`src/rtl/deserializer.sv`:
```
// MSB-first serial-to-parallel deserializer with a bit-count field and a one-cycle valid pulse.
// Optional macro DESERIALIZER_LSB_ALIGN_EN right-aligns partial words instead of left-aligning them.
module deserializer #(
    parameter int DATA_BUS_WIDTH = 16,
    parameter int DATA_MOD_WIDTH = 4
) (
    input  logic                      clk_i,
    input  logic                      rst_n_i,
    input  logic                      ser_data_i,
    input  logic                      ser_data_val_i,
    output logic [DATA_BUS_WIDTH-1:0] deser_data_o,
    output logic [DATA_MOD_WIDTH-1:0] deser_data_mod_o,
    output logic                      deser_data_val_o
);

    localparam int CW = $clog2(DATA_BUS_WIDTH + 1);
    localparam logic [CW-1:0] CNT_ONE  = CW'(1);
    localparam logic [CW-1:0] CNT_MIN  = CW'(3);
    localparam logic [CW-1:0] CNT_LAST = CW'(DATA_BUS_WIDTH - 1);
    localparam logic [CW-1:0] CNT_FULL = CW'(DATA_BUS_WIDTH);

    typedef enum logic {
        IDLE_S = 1'b0,
        RECV_S = 1'b1
    } state_t;

    state_t                      state_q, state_d;
    logic [CW-1:0]               cnt_q, cnt_d;
    logic [DATA_BUS_WIDTH-1:0]   buf_q, buf_d;
    logic [DATA_BUS_WIDTH-1:0]   data_q, data_d;
    logic [DATA_MOD_WIDTH-1:0]   mod_q, mod_d;
    logic                        val_q, val_d;

    // The buffer is cleared at each word start, so its unused upper bits are always zero.
    function automatic logic [DATA_BUS_WIDTH-1:0] align_partial(
        input logic [DATA_BUS_WIDTH-1:0] bits,
        input logic [CW-1:0]             k
    );
`ifdef DESERIALIZER_LSB_ALIGN_EN
        align_partial = bits;
`else
        align_partial = bits << (CNT_FULL - k);
`endif
    endfunction

    // State, counter, shift buffer and output registers.
    always_ff @(posedge clk_i or negedge rst_n_i) begin
        if (!rst_n_i) begin
            state_q <= IDLE_S;
            cnt_q   <= {CW{1'b0}};
            buf_q   <= {DATA_BUS_WIDTH{1'b0}};
            data_q  <= {DATA_BUS_WIDTH{1'b0}};
            mod_q   <= {DATA_MOD_WIDTH{1'b0}};
            val_q   <= 1'b0;
        end else begin
            state_q <= state_d;
            cnt_q   <= cnt_d;
            buf_q   <= buf_d;
            data_q  <= data_d;
            mod_q   <= mod_d;
            val_q   <= val_d;
        end
    end

    // Next-state logic: bit capture, word completion and burst termination.
    always_comb begin
        state_d = state_q;
        cnt_d   = cnt_q;
        buf_d   = buf_q;
        data_d  = data_q;
        mod_d   = mod_q;
        val_d   = 1'b0;
        case (state_q)
            IDLE_S: begin
                if (ser_data_val_i) begin
                    state_d = RECV_S;
                    cnt_d   = CNT_ONE;
                    buf_d   = {{(DATA_BUS_WIDTH-1){1'b0}}, ser_data_i};
                end else begin
                    cnt_d = {CW{1'b0}};
                    buf_d = {DATA_BUS_WIDTH{1'b0}};
                end
            end
            RECV_S: begin
                if (ser_data_val_i) begin
                    if (cnt_q == CNT_LAST) begin
                        data_d = {buf_q[DATA_BUS_WIDTH-2:0], ser_data_i};
                        mod_d  = {DATA_MOD_WIDTH{1'b0}};
                        val_d  = 1'b1;
                        cnt_d  = {CW{1'b0}};
                        buf_d  = {DATA_BUS_WIDTH{1'b0}};
                    end else begin
                        cnt_d = cnt_q + CNT_ONE;
                        buf_d = {buf_q[DATA_BUS_WIDTH-2:0], ser_data_i};
                    end
                end else begin
                    state_d = IDLE_S;
                    cnt_d   = {CW{1'b0}};
                    buf_d   = {DATA_BUS_WIDTH{1'b0}};
                    // Runt bursts of one or two bits leave the outputs untouched.
                    if (cnt_q >= CNT_MIN) begin
                        data_d = align_partial(buf_q, cnt_q);
                        mod_d  = cnt_q[DATA_MOD_WIDTH-1:0];
                        val_d  = 1'b1;
                    end else begin
                        val_d = 1'b0;
                    end
                end
            end
            default: begin
                state_d = IDLE_S;
                cnt_d   = {CW{1'b0}};
                buf_d   = {DATA_BUS_WIDTH{1'b0}};
            end
        endcase
    end

    assign deser_data_o     = data_q;
    assign deser_data_mod_o = mod_q;
    assign deser_data_val_o = val_q;

endmodule

```
`config.mk`:
```
export PLATFORM = ihp-sg13g2
export DESIGN_NAME = deserializer
export DESIGN_NICKNAME = d
export VERILOG_FILES = /design/src/rtl/deserializer.sv
export SDC_FILE = /design/constraint.sdc
export NUM_CORES = 1
export LEC_CHECK = 0
export BUFFER_PORTS_ARGS = -buffer_cell sg13g2_buf_2
export CAP_MARGIN = 15
export CORE_MARGIN = 17
export CORE_UTILIZATION = 30
export DETAILED_ROUTE_END_ITERATION = 10
export SKIP_CTS_REPAIR_TIMING = 1
export SLEW_MARGIN = 10
export SYNTH_ARGS = -nofsm -noshare
export SYNTH_HDL_FRONTEND = slang
export SYNTH_SLANG_ARGS = --single-unit
export TNS_END_PERCENT = 100
```
`constraint.sdc`:
```
create_clock -name clk_i -period 2.9 [get_ports clk_i]
set_input_delay 0.29 -clock clk_i [delete_from_list [all_inputs] [get_ports clk_i]]
set_output_delay 0.29 -clock clk_i [all_outputs]
set_load 0.02 [all_outputs]
```
==> results of run 1 <==
==> through the flow <==
stage | power [mW] | setup slack, ns | utilization | area, um^2
floorplan | 1.06 | 1.69 | - | 4280
global placement | 1.14 | 1.34 | 0.324 | 4520
detailed placement | 1.15 | 1.28 | 0.324 | 4520
CTS | 1.40 | 1.28 | 0.335 | 4680
global route | 1.44 | 1.17 | 0.335 | 4680
finish | 1.38 | 1.26 | 0.335 | 4680
==> flip-flops by register name, summed over array words and instances, names as in the netlist <==
| signal | cells |
|---|---|
| buf_q | 16 |
| cnt_q | 5 |
| deser_data_mod_o | 4 |
| deser_data_o | 16 |
| deser_data_val_o | 1 |
| state_q | 1 |
==> worst max-delay path, delay by kind of cell, from the launching register on <==
family / cells / cell delay, ns
buf+inv: 2 / 0.56
mux: 2 / 0.44
flops: 1 / 0.26
compound gates: 2 / 0.25
==> layer usage <==
layer | vias up | track usage
Metal1 | 950 | -
Metal2 | 871 | 0.118
Metal3 | 45 | 0.0665
Metal4 | 0 | 0.00233
Metal5 | - | 0
==> where the power goes <==
part,internal (mW),total [mW],switching (mW)
clock network,0.119,0.250,0.131
registers,0.896,0.923,0.0269
logic,0.0938,0.210,0.117
==> cell families (layout without fill, tap and decap cells) <==
family,after synthesis,in the layout,share of synthesized area
and+or+nand+nor,75,75,0.156
muxes,27,27,0.161
xor gates and xnor gates,4,4,0.0136
buffers and inverters,25,70,0.0462
DFF,43,43,0.492
AOI/OAI and AO/OA,54,54,0.130
==> layout make-up <==
class,instances,area [um^2]
Clock inverter,5,27.2
Sequential cell,43,2110
Inverter,9,50.8
Clock buffer,9,131
Timing Repair Buffer,47,385
Multi-Input combinational cell,160,1980
Fill cell,926,9270
==> worst paths after layout <==
check | depth (start not counted) | start | endpoint | slack [ns]
max | 6 | cnt_q[1]$_DFF_PN0_ | deser_data_o[8]$_DFFE_PN0P_ | 1.26
min reg2reg | 2 | deser_data_o[13]$_DFFE_PN0P_ | deser_data_o[13]$_DFFE_PN0P_ | 0.30
min in group asynchronous | 1 | rst_n_i | deser_data_mod_o[0]$_DFFE_PN0P_ | 0.30
max in group asynchronous | 3 | rst_n_i | deser_data_o[10]$_DFFE_PN0P_ | 2.05
max reg2reg | 6 | cnt_q[1]$_DFF_PN0_ | deser_data_o[8]$_DFFE_PN0P_ | 1.26
min | 1 | ser_data_val_i | state_q$_DFF_PN0_ | 0.19
==> cell usage in the layout (no fill, tap or decap) <==
cell / netlist / routed
nor3_2: 1 / 1
xor2_1: 2 / 2
inv_1: 8 / 13
or2_1: 4 / 4
a21o_1: 5 / 5
o21ai_1: 7 / 7
nor3_1: 2 / 2
nand2_1: 8 / 8
a221oi_1: 3 / 3
dfrbpq_1: 43 / 43
xnor2_1: 2 / 2
and4_1: 1 / 1
buf_1: 8 / 23
and3_1: 4 / 4
buf_4: 3 / 9
nand3_1: 6 / 6
and2_1: 18 / 18
nor2b_1: 8 / 8
nor2_1: 16 / 16
mux4_1: 10 / 10
mux2_1: 17 / 17
nor4_1: 1 / 1
a22oi_1: 19 / 19
buf_2: 5 / 24
nand2b_1: 5 / 5
a21oi_1: 20 / 20
inv_2: 1 / 1
or3_1: 1 / 1
==> results.toml, run 1 <==
[run_status]
status = "complete, no violations"

[worst_setup_path]
crit_arrival_ns = 1.75
crit_type = "reg -> reg"
slowest_stage = "buf_1"
critPathLaunchType = "flip-flop"
crit_path_end_kind = "flip-flop"
slowest_delay_ns = 0.33
cp.required_ns = 3.01
worstPathCellList = "buf_1 -> buf_1 -> mux4_1 -> mux2_1 -> a221oi_1 -> a21oi_1"
crit_fanout = 8
cp_common_cell = "buf_1"

[logic_synthesis]
synth_cell_type_count = 28
post-synth-top-count-cell = "dfrbpq_1"
synth_area_leaders = "dfrbpq_1, mux4_1, mux2_1, a22oi_1, a21oi_1"
ys_ff_latch = 43
synth_top_area_frac = 0.492
synth_flop_cell = "dfrbpq_1"
synth.net_count = 232
syn_area_per_cell_um2 = 18.8
synth_common_cells = "dfrbpq_1, a21oi_1, a22oi_1"
synthCells = 228
ys_warn_count = 1
syn-cell-area_mm2 = 0.00428
synth-seq-area-share = 0.492
yosys.area.top_type = "dfrbpq_1"

[floorplanning]
start_util = 0.307
die_area_mm2 = 0.0235
ios = 25
die_w_um = 153
n_tap_cell = 0
rows = 31
coreArea_mm2 = 0.0139
die_y_um = 153

[placed_design]
hpwl_um = 5690
gp_congestion = 0.453
io_buffers = 24
dp.cells = 259

[routing]
post_drt_wl_per_cell_um = 27.6
drc = 0
wl_metal4_um = 286
drt_iter0_drc = 173
avgViaCountPerCell = 6.84
wl_metal3_um = 3300
final_antenna_net_count = 0
drt-metal2-wl_um = 3930
routed.top_layer = "Metal4"
wirelength_um = 7520
vias = 1866
dr.pass1.iters = 4

[sta]
setup_viol = 0
drv_fanout = 0
post-route-min-period_ns = 1.64
slew_viol_final = 0
hold_viol = 0
period_share = 0.566
worstMarginPinSlew_ns = 0.343
relSlewSlack = 0.863
fin_tns_setup_ns = 0
fmax_mhz = 609
skew_ns = 0.00287
hold_slack_ns = 0.191
rsz0062_at_grt = "false"

[clock_network]
cts_root_buffer = "buf_4"
cts_max_level = 3
clk_pin_slew_ns = 0.04
clk_latency_ns = 0.23
ctsLongestPathBuffers = 2
cts_sinks = 43
cts_buffers = 9
cts_tree = "done"

[finish]
layout-drive-gt1-share = 0.128
diodes = 0
areaGrowthSynthToFinish_pct = 9.24
fin_nets = 274
final_cells = 273

[grt]
grt_pass1_vias = 1904
globalRouteOverflowTotal = 0
grt_pass1_wl_um = 12100
antenna_found_initial = 0
grt_max_degree = 9
grtUsageTotal = 0.0451

[power_and_ir_drop]
irDropWorstVdd_v = 0.00223
p_leak_nw = 593
power-per-cell-area_mw_per_mm2 = 296

[flow_run]
cap_violations = 0

[min_path]
worstHoldPathType = "in -> reg"
(Power assumes the default switching activity.)
==> inputs of run 2 (changes only) <==
Clock period 2.9 ns to 1.5 ns, I/O delays scaled along.
==> run 2 against run 1 <==
  * Clock power grew 96%
  * Core utilization increased by 0.87 points
  * Critical path depth up 2
  * Die area unchanged
  * Critical path type unchanged
  * Largest cell class unchanged
  * Highest routed layer unchanged
==> results.toml, run 2 (same netlist as run 1, synthesis figures left out) <==
[grt]
grt_busiest_layer = "Metal2"
use_metal4 = 0.00465
metal2_usage = 0.118
grtUsageTotal = 0.0457
globalRouteOverflowTotal = 0
antenna_found_initial = 0
grt_pass1_wl_um = 12200
grt_pass1_vias = 1971
metal3_usage = 0.0673
grt_max_degree = 9

[min_path]
worstHoldPathType = "in -> reg"
hold_start = "ser_data_val_i"
hold_path_end = "state_q$_DFF_PN0_"
whs_path_depth = 1

[finish]
final_cells = 285
layout_common_cells = "dfrbpq_1, buf_2, buf_1, a21oi_1, a22oi_1"
final_common_cell = "dfrbpq_1"
design_area_mm2 = 0.00480
multi_input_area_mm2 = 0.00198
areaGrowthSynthToFinish_pct = 12.1
register_area_mm2 = 0.00211
nFillCells = 921
fin_nets = 286
diodes = 0
layout-drive-gt1-share = 0.151

[clock_network]
cts_buffers = 9
clk_pin_slew_ns = 0.05
cts_sinks = 43
clk_latency_ns = 0.24
cts_tree = "done"
cts_root_buffer = "buf_4"
cts_max_level = 3
ctsLongestPathBuffers = 2

[worst_setup_path]
worstPathCellList = "buf_2 -> buf_2 -> mux2_1 -> mux2_1 -> mux2_1 -> a21oi_1 -> or2_1 -> a22oi_1"
worst_r2r_path_depth = 8
crit_fanout = 8
rr_startpoint = "cnt_q[0]$_DFF_PN0_"
crit_type = "reg -> reg"
crit_path_end_kind = "flip-flop"
crit_arrival_ns = 1.50
slowest_stage = "dfrbpq_1"
cp.required_ns = 1.62
cp_common_cell = "mux2_1"
critPathLaunchType = "flip-flop"
r2r_end = "deser_data_o[10]$_DFFE_PN0P_"
slowest_delay_ns = 0.25
reg2reg_slack_ns = 0.12

[sta]
drv_fanout = 0
slew_viol_final = 0
fmax_mhz = 724
worstMarginPinSlew_ns = 0.261
period_share = 0.921
skew_ns = 0.00474
hold_viol = 0
setup_viol = 0
rsz0062_at_grt = "false"
post-route-min-period_ns = 1.38
fin_tns_setup_ns = 0
relSlewSlack = 0.896

[floorplanning]
n_tap_cell = 0
ios = 25
die_w_um = 153
start_util = 0.307
rows = 31
coreArea_mm2 = 0.0139
die_y_um = 153
die_area_mm2 = 0.0235

[power_and_ir_drop]
power_mw = 2.69
irDropWorstVdd_v = 0.00606
p_leak_nw = 587
power-per-cell-area_mw_per_mm2 = 560

[routing]
drt_iter0_drc = 114
avgViaCountPerCell = 6.52
dr.pass1.iters = 4
vias = 1859
wirelength_um = 7450
final_antenna_net_count = 0
post_drt_wl_per_cell_um = 26.2
drc = 0

[placed_design]
dp.cells = 270
gp_congestion = 0.468
place_area_mm2 = 0.00460
hpwl_um = 5760
io_buffers = 24

[run_status]
status = "complete, no violations"

[flow_run]
cap_violations = 0
-- run 2: worst max-delay path by stage --
| stage | startpoint | endpoint | slack (ns) | depth (start not counted) |
|---|---|---|---|---|
| floorplan | cnt_q[1]$_DFF_PN0_ | deser_data_o[11]$_DFFE_PN0P_ | 0.29 | 7 |
| detailed placement | cnt_q[1]$_DFF_PN0_ | deser_data_o[10]$_DFFE_PN0P_ | 0.06 | 7 |
| global placement | cnt_q[0]$_DFF_PN0_ | deser_data_o[10]$_DFFE_PN0P_ | 0.1 | 8 |
| finish | cnt_q[0]$_DFF_PN0_ | deser_data_o[10]$_DFFE_PN0P_ | 0.12 | 8 |
| global route | cnt_q[1]$_DFF_PN0_ | deser_data_o[4]$_DFFE_PN0P_ | 0.02 | 8 |
| CTS | cnt_q[1]$_DFF_PN0_ | deser_data_o[10]$_DFFE_PN0P_ | 0.06 | 7 |
-- run 2: stage by stage --
step / hold slack [ns] / worst slack [ns] / util
2_1_floorplan: 0.182 / 0.286 / -
3_3_place_gp: 0.292 / 0.0956 / 0.330
3_5_place_dp: 0.292 / 0.0596 / 0.330
4_1_cts: 0.0368 / 0.0644 / 0.341
5_1_grt: 0.0258 / 0.0247 / 0.344
6_report: 0.0521 / 0.119 / 0.344
-- run 2: layout make-up --
class	instances	area share
flip-flops and latches	43	0.439
multi-input cells	160	0.412
repair buffers	59	0.106
clock buffers	9	0.0272
inverters	9	0.0106
clock inverters	5	0.00567
-- run 2: layer usage --
| metal | share of wire | wire length, um | up-vias |
|---|---|---|---|
| Metal1 | - | - | 973 |
| Metal2 | 0.52 | 3910 | 834 |
| Metal3 | 0.42 | 3120 | 52 |
| Metal4 | 0.056 | 419 | 0 |
| Metal5 | 0 | 0 | - |
-- run 2: critical path: cells and delay by family, from the launching register on --
family,cells,cell delay (ns)
flops,1,0.25
mux,3,0.47
buf+inv,2,0.30
simple gates,1,0.09
compound gates,2,0.14
-- run 2: power breakdown --
part	switching, mW	internal (mW)	total, mW
sequential	0.0503	1.73	1.78
clock	0.259	0.230	0.490
combinational	0.224	0.192	0.416
total	0.534	2.15	2.69
==> inputs of run 3 (changes only) <==
Settings changed: ABC_CLOCK_PERIOD_IN_PS set to 1500, CELL_PAD_IN_SITES_DETAIL_PLACEMENT set to 1, CELL_PAD_IN_SITES_GLOBAL_PLACEMENT set to 1, PLACE_DENSITY_LB_ADDON set to 0.1.
==> run 3 against run 2 <==
  * Non-clock buffer count rose by 5
  * Combinational power barely moved
  * Core utilization rose by 0.29 points
  * Register-to-register slack barely moved
  * Total power rose by 0.80%
  * Global-route usage rose by 0.97 points
  * Critical path depth did not move
  * Count of clock-buffer cells in the layout did not move
  * Via count rose by 3.4%
  * Maximum frequency rose by 0.42%
  * Setup slack improved by 0.0058 ns
  * Critical endpoint is now deser_data_o[5]$_DFFE_PN0P_
==> results.toml, run 3 (same netlist as run 1, synthesis figures left out) <==
[clock_network]
cts_buffers = 9
ctsLongestPathBuffers = 2
cts_sinks = 43
clk_latency_ns = 0.24
cts_max_level = 3
cts_tree = "done"
clk_pin_slew_ns = 0.05
cts_root_buffer = "buf_4"

[finish]
final_common_cell = "dfrbpq_1"
final_cells = 290
fin_nets = 291
register_area_mm2 = 0.00211
areaGrowthSynthToFinish_pct = 13.0
nFillCells = 1001
design_area_mm2 = 0.00484
layout_common_cells = "dfrbpq_1, buf_2, buf_1, a21oi_1, a22oi_1"
multi_input_area_mm2 = 0.00199
diodes = 0
layout-drive-gt1-share = 0.169

[sta]
post-route-min-period_ns = 1.38
skew_ns = 0.00898
fmax_mhz = 727
relSlewSlack = 0.889
drv_fanout = 0
period_share = 0.917
hold_slack_ns = 0.0751
slew_viol_final = 0
hold_viol = 0
setup_viol = 0
worstMarginPinSlew_ns = 0.278

[floorplanning]
die_w_um = 153
die_area_mm2 = 0.0235
coreArea_mm2 = 0.0139
ios = 25
start_util = 0.307
die_y_um = 153
rows = 31
n_tap_cell = 0

[routing]
final_antenna_net_count = 0
avgViaCountPerCell = 6.63
routed.top_layer = "Metal4"
vias = 1922
drt_iter0_drc = 51
post_drt_wl_per_cell_um = 31.1
wl_metal3_um = 4190
dr.pass1.iters = 4
wirelength_um = 9010
drc = 0
drt-metal2-wl_um = 4700
wl_metal4_um = 126

[flow_run]
cap_violations = 0

[placed_design]
hpwl_um = 6860
io_buffers = 24
dp.cells = 276
gp_congestion = 0.449
place_area_mm2 = 0.00466

[worst_setup_path]
rr_startpoint = "cnt_q[0]$_DFF_PN0_"
worstPathCellList = "buf_2 -> buf_2 -> buf_1 -> nor2_1 -> a22oi_1 -> a21oi_2 -> a22oi_1 -> a21oi_1"
crit_path_end_kind = "flip-flop"
critPathLaunchType = "flip-flop"
reg2reg_slack_ns = 0.12
cp-startpoint = "cnt_q[0]$_DFF_PN0_"
cp.required_ns = 1.62
crit_arrival_ns = 1.50
crit_fanout = 8
slowest_delay_ns = 0.27
slowest_stage = "dfrbpq_1"
crit_type = "reg -> reg"

[power_and_ir_drop]
power_mw = 2.71
p_leak_nw = 563
power-per-cell-area_mw_per_mm2 = 560
irDropWorstVdd_v = 0.00498

[grt]
globalRouteOverflowTotal = 0
grt_pass1_wl_um = 14500
grt_pass1_vias = 2091
antenna_found_initial = 0
grtUsageTotal = 0.0554
grt_max_degree = 9

[min_path]
worstHoldPathType = "in -> reg"
hold_start = "ser_data_i"

[run_status]
status = "complete, no violations"
==> run 3: changes by cell type in the layout (fill, tap and decap cells not counted) <==
cell | before | now
buf_8 | 1 | 0
a21oi_2 | 0 | 1
nor4_1 | 1 | 0
nor4_2 | 0 | 1
dfrbpq_2 | 0 | 1
buf_1 | 27 | 29
buf_2 | 30 | 35
a21oi_1 | 20 | 19
buf_4 | 10 | 9
dfrbpq_1 | 43 | 42
==> run 3: final cells by class <==
| cell class | instances | share of cell area |
|---|---|---|
| timing repair buffer | 64 | 0.109 |
| multi-input combinational | 160 | 0.412 |
| sequential | 43 | 0.436 |
| clock inverter | 5 | 0.00563 |
| inverter | 9 | 0.0105 |
| clock buffer | 9 | 0.0270 |
==> run 3: critical path: cells and delay by family, from the launching register on <==
kind                   cells  cell delay (ns)
buffers and inverters      3             0.42
AND/OR/NAND/NOR            1             0.04
flip-flops                 1             0.27
AO/OA/AOI/OAI              4             0.52
==> run 3: metal layers <==
layer   vias up  global-route usage
Metal4        0                   0
Metal5        -                   0
Metal3       22              0.0897
Metal1      981                   -
Metal2      919               0.137
==> run 3: power by group <==
group	internal, mW	switching (mW)	total, mW
Combinational	0.190	0.228	0.417
Sequential	1.73	0.0486	1.78
Clock	0.231	0.282	0.513
Total	2.15	0.558	2.71
==> run 3: path summary, 6_finish.rpt <==
check,endpoint,cells after the start
setup reg to reg,deser_data_o[5]$_DFFE_PN0P_,8
min in group asynchronous,buf_q[6]$_DFF_PN0_,1
setup / recovery,deser_data_o[5]$_DFFE_PN0P_,8
max in group asynchronous,deser_data_o[10]$_DFFE_PN0P_,3
hold reg to reg,deser_data_o[10]$_DFFE_PN0P_,2
hold / removal,buf_q[0]$_DFF_PN0_,3
==> run 3: stage by stage <==
step	setup WS, ns	TNS [ns]	utilization
6_report	0.125	0	0.347
2_1_floorplan	0.286	0	-
4_1_cts	0.0488	0	0.345
3_5_place_dp	0.0546	0	0.334
5_1_grt	-0.000547	-0.000547	0.347
3_3_place_gp	0.0576	0	0.334
